[config.mk]
export PLATFORM = ihp-sg13g2
export DESIGN_NAME = snax_csr_wide_bridge
export DESIGN_NICKNAME = d
export VERILOG_FILES = /design/src/rtl/snax_csr_wide_bridge.sv
export SDC_FILE = /design/constraint.sdc
export NUM_CORES = 1
export LEC_CHECK = 0
export BUFFER_PORTS_ARGS = -buffer_cell sg13g2_buf_2
export CAP_MARGIN = 40
export CORE_ASPECT_RATIO = 0.75
export CORE_UTILIZATION = 45
export DETAILED_ROUTE_END_ITERATION = 7
export GPL_TIMING_DRIVEN = 0
export PLACE_DENSITY = 0.72
export SKIP_LAST_GASP = 1
export SLEW_MARGIN = 25
export SYNTH_ARGS = -nofsm -noshare
export SYNTH_HDL_FRONTEND = slang
export SYNTH_SLANG_ARGS = --single-unit
[constraint.sdc]
create_clock -name clk_i -period 4.3 [get_ports clk_i]
set_input_delay 0.645 -clock clk_i [delete_from_list [all_inputs] [get_ports clk_i]]
set_output_delay 0.645 -clock clk_i [all_outputs]
set_load 0.01 [all_outputs]
[src/rtl/snax_csr_wide_bridge.sv]
// Bridge between the 32-bit SNAX accelerator channel and a wide CSR bus:
// packs write beats into one CSR word and serializes wide read data back.
module snax_csr_wide_bridge #(
  parameter int unsigned CsrDataWidth  = 64,
  parameter logic [31:0] CsrAddrOffset = 32'h3c0,
  parameter int unsigned IdWidth       = 5,
  parameter int unsigned RdFifoDepth   = 2
) (
  input  logic                    clk_i,
  input  logic                    rst_ni,
  input  logic                    snax_qvalid_i,
  output logic                    snax_qready_o,
  input  logic                    snax_q_write_i,
  input  logic [31:0]             snax_q_data_i,
  input  logic [31:0]             snax_q_addr_i,
  input  logic [IdWidth-1:0]      snax_q_id_i,
  output logic                    snax_pvalid_o,
  input  logic                    snax_pready_i,
  output logic [31:0]             snax_p_data_o,
  output logic [IdWidth-1:0]      snax_p_id_o,
  output logic                    snax_p_error_o,
  output logic                    csr_req_valid_o,
  input  logic                    csr_req_ready_i,
  output logic                    csr_req_write_o,
  output logic [31:0]             csr_req_addr_o,
  output logic [CsrDataWidth-1:0] csr_req_data_o,
  input  logic                    csr_rsp_valid_i,
  output logic                    csr_rsp_ready_o,
  input  logic [CsrDataWidth-1:0] csr_rsp_data_i,
  output logic                    err_pulse_o
);

  localparam int unsigned NumBeats = CsrDataWidth / 32;
  localparam int unsigned CntW     = (NumBeats > 1) ? $clog2(NumBeats) : 1;
  localparam int unsigned IdxW     = (RdFifoDepth > 1) ? $clog2(RdFifoDepth) : 1;
  localparam int unsigned PtrW     = $clog2(RdFifoDepth) + 1;

  typedef enum logic [1:0] {IDLE, COLLECT, ISSUE} state_e;

  state_e                       state_q, state_d;
  logic [CntW-1:0]              cnt_q;
  logic [31:0]                  addr_q;
  logic [NumBeats-1:0][31:0]    lane_q;
  logic [NumBeats-1:0][31:0]    wdata;

  logic [IdWidth-1:0]           fifo_mem [2**IdxW];
  logic [PtrW-1:0]              wr_ptr_q, rd_ptr_q, fifo_cnt;
  logic                         fifo_full, fifo_empty;

  logic                         ser_full_q;
  logic [CntW-1:0]              ser_lane_q;
  logic [CsrDataWidth-1:0]      ser_data_q;
  logic [IdWidth-1:0]           ser_id_q;

  logic                         partial, addr_mismatch, final_beat, discard;
  logic [CntW-1:0]              beat_idx;
  logic                         q_hs, push, pop, rsp_hs, p_hs, last_lane;

  // A write beat at a different address than the partial word restarts packing.
  assign partial       = (cnt_q != '0);
  assign addr_mismatch = snax_q_write_i && partial && (snax_q_addr_i != addr_q);
  assign beat_idx      = addr_mismatch ? '0 : cnt_q;
  assign final_beat    = (beat_idx == CntW'(NumBeats - 1));
  assign discard       = partial && (addr_mismatch || !snax_q_write_i);

  assign fifo_cnt   = wr_ptr_q - rd_ptr_q;
  assign fifo_full  = (fifo_cnt == PtrW'(RdFifoDepth));
  assign fifo_empty = (wr_ptr_q == rd_ptr_q);

  always_comb begin
    snax_qready_o   = 1'b0;
    csr_req_valid_o = 1'b0;
    csr_req_write_o = 1'b0;
    csr_req_addr_o  = '0;
    wdata           = '0;
    if (snax_qvalid_i) begin
      if (snax_q_write_i && !final_beat) begin
        snax_qready_o = 1'b1;
      end else if (snax_q_write_i) begin
        csr_req_valid_o         = 1'b1;
        csr_req_write_o         = 1'b1;
        csr_req_addr_o          = snax_q_addr_i - CsrAddrOffset;
        wdata                   = lane_q;
        wdata[NumBeats-1]       = snax_q_data_i;
        snax_qready_o           = csr_req_ready_i;
      end else if (!fifo_full) begin
        csr_req_valid_o = 1'b1;
        csr_req_addr_o  = snax_q_addr_i - CsrAddrOffset;
        snax_qready_o   = csr_req_ready_i;
      end
    end
  end

  assign csr_req_data_o = wdata;
  assign q_hs           = snax_qvalid_i && snax_qready_o;
  assign err_pulse_o    = q_hs && discard;
  assign push           = q_hs && !snax_q_write_i;

  always_comb begin
    state_d = state_q;
    if (q_hs) begin
      state_d = (snax_q_write_i && !final_beat) ? COLLECT : IDLE;
    end else if (snax_qvalid_i) begin
      state_d = ISSUE;
    end else begin
      state_d = partial ? COLLECT : IDLE;
    end
  end

  always_ff @(posedge clk_i or negedge rst_ni) begin
    if (!rst_ni) state_q <= IDLE;
    else         state_q <= state_d;
  end

  // Write packing: lanes below the final one are buffered until the last beat.
  always_ff @(posedge clk_i or negedge rst_ni) begin
    if (!rst_ni) begin
      cnt_q  <= '0;
      addr_q <= '0;
      lane_q <= '0;
    end else if (q_hs) begin
      if (snax_q_write_i && !final_beat) begin
        lane_q[beat_idx] <= snax_q_data_i;
        cnt_q            <= beat_idx + CntW'(1);
        if (beat_idx == '0) addr_q <= snax_q_addr_i;
      end else begin
        cnt_q <= '0;
      end
    end
  end

  // Read-ID FIFO: the head stays valid until its last response lane is sent.
  always_ff @(posedge clk_i or negedge rst_ni) begin
    if (!rst_ni) begin
      wr_ptr_q <= '0;
      rd_ptr_q <= '0;
    end else begin
      if (push) wr_ptr_q <= wr_ptr_q + PtrW'(1);
      if (pop)  rd_ptr_q <= rd_ptr_q + PtrW'(1);
    end
  end

  always_ff @(posedge clk_i) begin
    if (push) fifo_mem[IdxW'(wr_ptr_q)] <= snax_q_id_i;
  end

  assign csr_rsp_ready_o = !ser_full_q && !fifo_empty;
  assign rsp_hs          = csr_rsp_valid_i && csr_rsp_ready_o;
  assign p_hs            = ser_full_q && snax_pready_i;
  assign last_lane       = (ser_lane_q == CntW'(NumBeats - 1));
  assign pop             = p_hs && last_lane;

  // Serializer: lane 0 sits in the low 32 bits and the word shifts down per beat.
  always_ff @(posedge clk_i or negedge rst_ni) begin
    if (!rst_ni) begin
      ser_full_q <= 1'b0;
      ser_lane_q <= '0;
      ser_data_q <= '0;
      ser_id_q   <= '0;
    end else if (rsp_hs) begin
      ser_full_q <= 1'b1;
      ser_lane_q <= '0;
      ser_data_q <= csr_rsp_data_i;
      ser_id_q   <= fifo_mem[IdxW'(rd_ptr_q)];
    end else if (p_hs) begin
      ser_data_q <= ser_data_q >> 32;
      if (last_lane) ser_full_q <= 1'b0;
      else           ser_lane_q <= ser_lane_q + CntW'(1);
    end
  end

  assign snax_pvalid_o  = ser_full_q;
  assign snax_p_data_o  = ser_data_q[31:0];
  assign snax_p_id_o    = ser_id_q;
  assign snax_p_error_o = 1'b0;

  rsp_without_read: assert property (@(posedge clk_i) disable iff (!rst_ni)
    csr_rsp_valid_i |-> !fifo_empty);

endmodule

==> results of run 1 <==
## worst reg2reg max path: stages, from the launching register on
cell,delay [ns]
dfrbpq_1,0.20
xnor2_1,0.11
nand4_1,0.15
nor4_2,0.21
nand4_1,0.22
nand2b_2,0.07
buf_8,0.09
buf_16,0.07
buf_1,0.35
buf_16,0.18
buf_1,0.22
mux2_1,0.22
## sequential cells by signal, indices dropped and copies added, names as in the netlist
register and flops:
fifo_mem 10, last_lane 1, wr_ptr_q 2, lane_q 32, rd_ptr_q 2, ser_data_q 64, snax_pvalid_o 1, addr_q 32
cnt_q 1, snax_p_id_o 5
## power groups by stage
stage	logic [W]	clock network (W)	registers [W]
final	0.00102	0.00160	0.00257
after global routing	0.00113	0.00168	0.00260
after CTS	0.00102	0.00161	0.00257
after detailed placement	0.00101	0	0.00258
after global placement	0.000940	0	0.00258
after floorplan	0.000604	0	0.00254
## cell type report
type,instances,share of cell area [%]
repair buffers,334,15.6
multi-input cells,480,28.9
clock inverters,10,0.292
tie cells,11,0.429
plain buffers,87,6.08
inverters,38,1.14
flip-flops and latches,150,39.4
clock buffers,49,8.07
## per-stage QoR
| step | setup WS [ns] | hold WS (ns) | utilization, % |
|---|---|---|---|
| floorplan | 1.97 | 0.264 | - |
| global placement | 1.61 | 0.273 | 53.8 |
| detailed placement | 1.02 | 0.277 | 55.3 |
| CTS | 1.01 | 0.284 | 60.4 |
| global route | 0.872 | 0.297 | 60.4 |
| finish | 1.02 | 0.282 | 60.4 |
## per-layer routing
metal	vias to the layer above	share of wire, %
Metal1	3404	-
Metal5	-	0.12
Metal4	4	0.95
Metal2	2980	52
Metal3	72	47
## layout by cell type, fill, tap and decap left out
cell      count
nand2b_1      3
nand4_1       8
nor4_2        2
mux2_1       74
nand2b_2      1
and2_1       72
a21oi_1      13
xnor2_1      38
buf_1       120
buf_2       276
buf_16       21
buf_8        50
nand2_1      80
or4_1         4
or3_1         3
tiehi        10
nand3_1      35
buf_4         3
nor2_1        5
dfrbpq_1    150
inv_1        47
nor3_1        3
a21o_1        2
and4_1        1
tielo         1
nor3_2        3
xor2_1       15
a22oi_1      32
nor2b_1       9
nor2b_2       1
o21ai_1      44
nor2_2       20
inv_4         1
nor4_1        8
or2_1         4
## path summary, 6_finish.rpt
check / start / to / cells past startpoint / slack (ns)
max in group asynchronous: rst_ni / addr_q[6] / 6 / 2.73
min in group asynchronous: rst_ni / wr_ptr_q[1] / 3 / 0.84
worst max-delay path: snax_q_addr_i[8] / snax_qready_o / 13 / 1.02
worst min register to register: ser_data_q[26] / ser_data_q[26] / 2 / 0.28
worst min-delay path: ser_data_q[26] / ser_data_q[26] / 2 / 0.28
worst max register to register: addr_q[30] / addr_q[0] / 11 / 2.09
## cells by family (layout without fill, tap and decap cells)
| logic type | count (synthesis) | in the layout | share of synthesized area [%] |
|---|---|---|---|
| multiplexers | 74 | 74 | 9.53 |
| other | 2 | 11 | 0.103 |
| flip-flops | 150 | 150 | 52.1 |
| XOR/XNOR | 53 | 53 | 5.46 |
| buffers and inverters | 125 | 518 | 9.54 |
| AND/OR/NAND/NOR | 262 | 262 | 16.9 |
| AO/OA/AOI/OAI | 91 | 91 | 6.31 |
==> summary.txt, run 1 <==
outcome -> complete, but fails checks
violated checks -> max-fanout violations
via density per instance -> 5.57
worst slew pin tran -> 0.433 ns
skew final -> 0.00761 ns
crit share post-route -> 76.3%
CTS root buf -> buf_8
Die W -> 239 um
Clk Latency, worst-skew pair -> 0.37 ns
max-slew violation count -> 0
share of layout cells above drive strength 1 -> 32.6%
grt Metal4 use -> 0%
number of distinct library cells after synthesis -> 35
Pint -> 0.00402 W
Startpoint Class -> input port
I/O pins -> 280
DRT iter0 DRCs -> 222
Total Power -> 0.00518 W
Synth Instances -> 757
CTS tree -> done
most common cell in the netlist -> dfrbpq_1
clk slew on worst S/H paths -> 0.03 ns
# diodes -> 0
placed inst area -> 0.0171 sq mm
Tot GR Track Use -> 9.65%
Slew HR -> 82.7%
LEAKAGE -> 913 nW
layout filler cell count -> 1592
pin count of the biggest net entering global routing -> 17
WP data arrival -> 2.64 ns
total vias in the final route -> 6460
clock sinks -> 150
DR pass1 iterations -> 4
Final setup viols -> 0
Yosys top cell by area -> dfrbpq_1
RSZ-0062 raised after global routing -> false
slowest stage delay, CP -> 0.35 ns
Post-CTS Resized -> 0
#FFs+latches synth -> 150
DRT Wirelength -> 32.9 mm
wire length per cell -> 28.4 um
gr busiest metal -> Metal2
# DRC -> 0
Syn Area/Cell -> 18.6 sq um
Mapped Area -> 0.0141 sq mm
f_max -> 305 MHz
grt Metal3 use -> 16.6%
DP HPWL -> 26.8 mm
CP top delay family -> buffers and inverters
fin nets -> 1291
Metal2 GRT Util -> 22.6%
Sw Pwr -> 0.00117 W
Synth area leaders -> dfrbpq_1, mux2_1, and2_1
post-route insts no fill -> 1159
Post-Route Setup TNS -> 0 ns
WL Metal2 -> 17.1 mm
DIE AREA -> 0.0451 sq mm
CP endpoint kind -> output pin
Post-synth top flop -> dfrbpq_1
Comb pwr share -> 19.6%
synth warn -> 1
most instantiated cells after synthesis -> dfrbpq_1, nand2_1, mux2_1
post-CTS setup buffer count -> 0
area grow syn2layout -> 32.2%
Clock Power Share -> 30.8%
crit path max-delay cell type -> buf_1
peak supply drop -> 8.86 mV
Power Dens Cells -> 278 mW/mm^2
sequential group share of total power -> 49.6%
Switching Fraction -> 22.5%
sequential area share after synthesis -> 52.1%
maximum net fanout on the critical path -> 8
CTS Hold Bufs -> 0
Clock Tree Buf Depth -> 3
Starting Density -> 45.7%
Worst Hold Class -> reg -> reg
Die H -> 188 um
Final ANT Viol Nets -> 0
CP Cell Sequence -> buf_2 > xnor2_1 > nand4_1 > nor4_2 > nand4_1 > nand2b_2 > buf_8 > buf_16 > buf_1 > buf_16 > buf_1 > nand2_1 > buf_2
post-synth top area share -> 52.1%
minimum clock period after layout -> 3.28 ns
Final Cell Area -> 0.0186 sq mm
DR WL Metal3 -> 15.4 mm
vias in the first global route -> 6977
MaxCap Viol Count -> 0
total CTS buffers -> 49
Final Hold Viols -> 0
area of the multi-input gates -> 0.00539 sq mm
Required @ worst endpoint -> 3.65 ns
H-Tree Depth -> 5
Port Buffers -> 270
row cnt -> 40
global-route wire length before repair -> 50.0 mm
grt ovf -> 0
kind of critical path -> in -> out
Core Footprint -> 0.0308 sq mm
initial antenna violation count -> 0
tap cells -> 0
final RePlAce weighted congestion -> 0.557
placed insts -> 1100
max-fanout violation count -> 1
Metal4 routed WL -> 311 um
sequential cell area -> 0.00735 sq mm
Worst Path Buf+Inv -> 7
No activity file was read; power rests on OpenSTA's default activity.
==> inputs of run 2 (changes only) <==
--- a/config.mk
+++ b/config.mk
@@ -11,7 +11,7 @@
 export CORE_UTILIZATION = 45
 export DETAILED_ROUTE_END_ITERATION = 7
 export GPL_TIMING_DRIVEN = 0
-export PLACE_DENSITY = 0.72
+export PLACE_DENSITY = 0.75
 export SKIP_LAST_GASP = 1
 export SLEW_MARGIN = 25
 export SYNTH_ARGS = -nofsm -noshare
==> constraint.sdc (replaced) <==
create_clock -name clk_i -period 2.8 [get_ports clk_i]
set_input_delay 0.42 -clock clk_i [delete_from_list [all_inputs] [get_ports clk_i]]
set_output_delay 0.42 -clock clk_i [all_outputs]
set_load 0.01 [all_outputs]
==> summary.txt, run 2 (synthesized netlist as in run 1, its figures left out) <==
crit path max-delay cell type -> nor4_2
Worst Path Buf+Inv -> 6
Top Registers -> ser_data_q x64, addr_q x32, lane_q x32
CP endpoint kind -> output pin
max-slew violation count -> 0
total vias in the final route -> 6494
CP top delay family -> buffers and inverters
Clk Latency, worst-skew pair -> 0.37 ns
f_max -> 370 MHz
Final setup viols -> 0
Startpoint Class -> flip-flop
global-route wire length before repair -> 51.0 mm
Required @ worst endpoint -> 2.38 ns
skew final -> 0.00620 ns
LEAKAGE -> 919 nW
CTS root buf -> buf_8
via density per instance -> 5.60
RSZ-0062 raised after global routing -> true
Slew HR -> 87.7%
DRT Wirelength -> 33.7 mm
wire length per cell -> 29.0 um
violated checks -> max-fanout violations
CP Cell Sequence -> xnor2_1 > nand4_1 > nor4_2 > nand4_1 > nand2b_2 > buf_8 > buf_16 > buf_2 > buf_16 > buf_1 > nand2_1 > buf_2
clock sinks -> 150
Biggest register -> ser_data_q
area of the multi-input gates -> 0.00539 sq mm
DRT iter0 DRCs -> 293
MaxCap Viol Count -> 0
CTS Hold Bufs -> 0
minimum clock period after layout -> 2.71 ns
Clock Tree Buf Depth -> 3
WP data arrival -> 2.29 ns
tap cells -> 0
sequential cell area -> 0.00735 sq mm
layout filler cell count -> 1569
initial antenna violation count -> 0
most common cell after layout, fill and taps aside -> buf_2
maximum net fanout on the critical path -> 8
DIE AREA -> 0.0451 sq mm
area grow syn2layout -> 32.3%
slowest stage delay, CP -> 0.22 ns
outcome -> complete, but fails checks
max reg flops -> 64
DP HPWL -> 27.2 mm
I/O pins -> 280
Core Footprint -> 0.0308 sq mm
grt ovf -> 0
pre-CTS setup slack -> -0.0243 ns
worst slew pin tran -> 0.308 ns
max-fanout violation count -> 1
Worst Hold Class -> in -> reg
CTS tree -> done
# diodes -> 0
Final Hold Viols -> 0
Power Dens Cells -> 428 mW/mm^2
Port Buffers -> 270
row cnt -> 40
Total Power -> 0.00798 W
Starting Density -> 45.7%
crit share post-route -> 96.6%
most frequent cells in the layout -> buf_2, dfrbpq_1, buf_1, nand2_1, mux2_1
Die W -> 239 um
clk slew on worst S/H paths -> 0.03 ns
DR pass1 iterations -> 5
Tot GR Track Use -> 9.84%
peak supply drop -> 10.1 mV
total CTS buffers -> 49
share of layout cells above drive strength 1 -> 32.8%
vias in the first global route -> 6942
Die H -> 188 um
kind of critical path -> reg -> out
Final ANT Viol Nets -> 0
# DRC -> 0
pin count of the biggest net entering global routing -> 17
H-Tree Depth -> 5
final RePlAce weighted congestion -> 0.568
fin nets -> 1292
crit path setup slack, layout -> 0.0945 ns
==> run 2: changes by cell type in the layout (fill, tap and decap cells not counted), sizes merged <==
cell and delta:
buf +1
==> run 2: what timing repair did <==
item,4_1_cts,5_1_grt
resized for setup,1,2
setup endpoints to repair,1,41
cloned,0,0
setup buffers,0,2
hold endpoints to repair,0,0
pin swaps,0,2
==> run 2: through the flow <==
| step | utilization, % | instances | hold slack, ns | TNS, ns | instance area (sq um) |
|---|---|---|---|---|---|
| 3_5_place_dp | 55.3 | 1099 | 0.277 | -0.0243 | 17100 |
| 6_report | 60.4 | 1160 | 0.224 | 0 | 18600 |
| 5_1_grt | 60.4 | 1160 | 0.192 | -0.414 | 18600 |
| 2_1_floorplan | - | 766 | 0.264 | 0 | 14200 |
| 4_1_cts | 60.4 | 1158 | 0.195 | 0 | 18600 |
| 3_3_place_gp | 53.8 | 1036 | 0.273 | 0 | 16600 |
==> run 2: path summary, 6_finish.rpt <==
path	from	to	slack [ns]	cells after the start
worst max-delay path	addr_q[9]	snax_qready_o	0.09	12
worst min-delay path	csr_rsp_data_i[34]	ser_data_q[34]	0.22	3
worst max register to register	addr_q[9]	lane_q[29]	0.70	11
worst min register to register	snax_p_id_o[1]	snax_p_id_o[1]	0.28	2
max in group asynchronous	rst_ni	ser_data_q[30]	1.54	5
min in group asynchronous	rst_ni	ser_data_q[4]	0.46	2
==> run 2: layer usage <==
layer   up-vias  GRT usage [%]  routed length (um)
Metal1     3412              -                   -
Metal2     2975           24.1               17800
Metal3      105           16.1               15300
Metal4        2              0                 625
Metal5        -              0                   8
==> run 2: tightest hold or removal path, delay by kind of cell <==
family / cells / cell delay, ns
buf+inv: 2 / 0.09
compound gates: 1 / 0.05
==> run 2: final cells by class <==
| type | instances | share of cell area, % |
|---|---|---|
| tie | 11 | 0.428 |
| sequential | 150 | 39.4 |
| buffer | 87 | 6.07 |
| multi-input combinational | 480 | 28.9 |
| clock inverter | 10 | 0.292 |
| clock buffer | 49 | 8.07 |
| inverter | 38 | 1.14 |
| timing repair buffer | 335 | 15.7 |
==> run 2: power by group <==
part | internal (W) | switching (W)
logic | 0.000726 | 0.000844
clock network | 0.00170 | 0.000751
registers | 0.00374 | 0.000216
==> inputs of run 3 (changes only) <==
--- a/config.mk
+++ b/config.mk
@@ -8,6 +8,7 @@
 export BUFFER_PORTS_ARGS = -buffer_cell sg13g2_buf_2
 export CAP_MARGIN = 40
 export CORE_ASPECT_RATIO = 0.75
+export CORE_MARGIN = 24
 export CORE_UTILIZATION = 45
 export DETAILED_ROUTE_END_ITERATION = 7
 export GPL_TIMING_DRIVEN = 0
==> summary.txt, run 3 (synthesized netlist as in run 1, its figures left out) <==
Final Hold Viols -> 0
Biggest register -> ser_data_q
grt ovf -> 0
Total Power -> 0.00798 W
layout filler cell count -> 1519
Startpoint Class -> flip-flop
Final ANT Viol Nets -> 0
H-Tree Depth -> 5
area grow syn2layout -> 32.4%
Critical Path End -> snax_qready_o
CP endpoint kind -> output pin
share of layout cells above drive strength 1 -> 32.7%
Power Dens Cells -> 428 mW/mm^2
most common cell after layout, fill and taps aside -> buf_2
Final setup viols -> 0
slowest stage delay, CP -> 0.35 ns
row cnt -> 39
minimum clock period after layout -> 2.62 ns
DIE AREA -> 0.0508 sq mm
fin nets -> 1294
Clock Power Share -> 30.8%
worst r2r src -> addr_q[8]
Worst Hold Class -> in -> reg
CP Cell Sequence -> xnor2_1 > nand4_1 > nor4_2 > nand4_1 > buf_1 > nand2b_2 > buf_8 > buf_16 > buf_1 > buf_16 > nand2_1 > buf_2
clk slew on worst S/H paths -> 0.03 ns
crit path setup slack, layout -> 0.177 ns
WP data arrival -> 2.20 ns
worst flop-to-flop path endpoint -> addr_q[19]
register-to-register setup slack -> 0.54 ns
DRT iter0 DRCs -> 262
pre-CTS setup slack -> 0.140 ns
initial antenna violation count -> 0
# diodes -> 0
CTS Hold Bufs -> 0
Clock Tree Buf Depth -> 3
skew final -> 0.00660 ns
pin count of the biggest net entering global routing -> 17
Top Registers -> ser_data_q x64, addr_q x32, lane_q x32
global-route wire length before repair -> 52.2 mm
crit path max-delay cell type -> buf_1
area of the multi-input gates -> 0.00539 sq mm
Final Util -> 62.0%
I/O pins -> 280
DP HPWL -> 29.2 mm
CP Launch Point -> addr_q[8]
Starting Density -> 46.9%
Post-Route Setup TNS -> 0 ns
Required @ worst endpoint -> 2.38 ns
MaxCap Viol Count -> 0
violated checks -> max-fanout violations
RSZ-0062 raised after global routing -> false
max-fanout violation count -> 1
LEAKAGE -> 866 nW
Comb pwr share -> 19.7%
Slew HR -> 82.5%
maximum net fanout on the critical path -> 8
Switching Fraction -> 22.7%
placed inst area -> 0.0171 sq mm
# DRC -> 0
max-slew violation count -> 0
vias in the first global route -> 7029
worst slew pin tran -> 0.438 ns
Sw Pwr -> 0.00181 W
Die H -> 201 um
crit share post-route -> 93.7%
final RePlAce weighted congestion -> 0.582
most frequent cells in the layout -> buf_2, dfrbpq_1, buf_1, nand2_1, mux2_1
f_max -> 381 MHz
tap cells -> 0
Clk Latency, worst-skew pair -> 0.37 ns
Pint -> 0.00617 W
FF-to-FF path depth -> 12
DRT Wirelength -> 35.7 mm
max reg flops -> 64
kind of critical path -> reg -> out
CTS tree -> done
Core Footprint -> 0.0301 sq mm
via density per instance -> 5.57
sequential group share of total power -> 49.4%
Tot GR Track Use -> 9.10%
outcome -> complete, but fails checks
wire length per cell -> 30.7 um
peak supply drop -> 11.0 mV
sequential cell area -> 0.00735 sq mm
CTS root buf -> buf_8
DR pass1 iterations -> 4
Final Cell Area -> 0.0187 sq mm
total CTS buffers -> 49
total vias in the final route -> 6471
Die W -> 252 um
Port Buffers -> 270
clock sinks -> 150
## run 3: cell count changes in the layout (fill, tap and decap cells not counted), sizes merged
cell  delta
buf      +2
## run 3: area by class of cell
class	instances	share of cell area, %
Sequential cell	150	39.4
Buffer	87	6.07
Inverter	38	1.14
Clock inverter	10	0.292
Timing Repair Buffer	337	15.8
Clock buffer	49	8.06
Tie cell	11	0.428
Multi-Input combinational cell	480	28.9
## run 3: worst min-delay path by stage
stage / from / end / cells after the start
global placement: ser_data_q[27] / ser_data_q[27] / 2
finish: csr_rsp_data_i[43] / ser_data_q[43] / 3
global route: csr_rsp_data_i[40] / ser_data_q[40] / 3
detailed placement: snax_p_id_o[1] / snax_p_id_o[1] / 2
floorplan: ser_data_q[0] / ser_data_q[0] / 2
CTS: csr_rsp_data_i[43] / ser_data_q[43] / 3
## run 3: metrics by stage
stage	instances	hold slack (ns)
finish	1162	0.224
global route	1162	0.191
CTS	1159	0.196
detailed placement	1100	0.275
global placement	1036	0.273
floorplan	766	0.264
## run 3: what timing repair did
item	CTS	global route
gates resized for setup	0	1
endpoints found under the setup margin	0	29
setup buffers	0	3
## run 3: power groups by stage
stage / Combinational, W / Clock (W) / Sequential (W)
after floorplan: 0.000928 / 0 / 0.00391
after global placement: 0.00145 / 0 / 0.00396
after detailed placement: 0.00157 / 0 / 0.00397
after CTS: 0.00158 / 0.00247 / 0.00395
after global routing: 0.00174 / 0.00258 / 0.00399
final: 0.00158 / 0.00246 / 0.00395
## run 3: critical path, delay by kind of cell, from the launching register on
kind / cells / cell delay, ns
buffers and inverters: 6 / 0.88
AND/OR/NAND/NOR: 5 / 0.65
flip-flops: 1 / 0.19
XOR/XNOR: 1 / 0.10
## run 3: layer usage
metal / GRT usage (%) / wire length (um) / vias to the layer above
Metal3: 15.3 / 16400 / 72
Metal5: 0 / 0 / -
Metal4: 0 / 447 / 0
Metal1: - / - / 3406
Metal2: 21.9 / 18800 / 2993
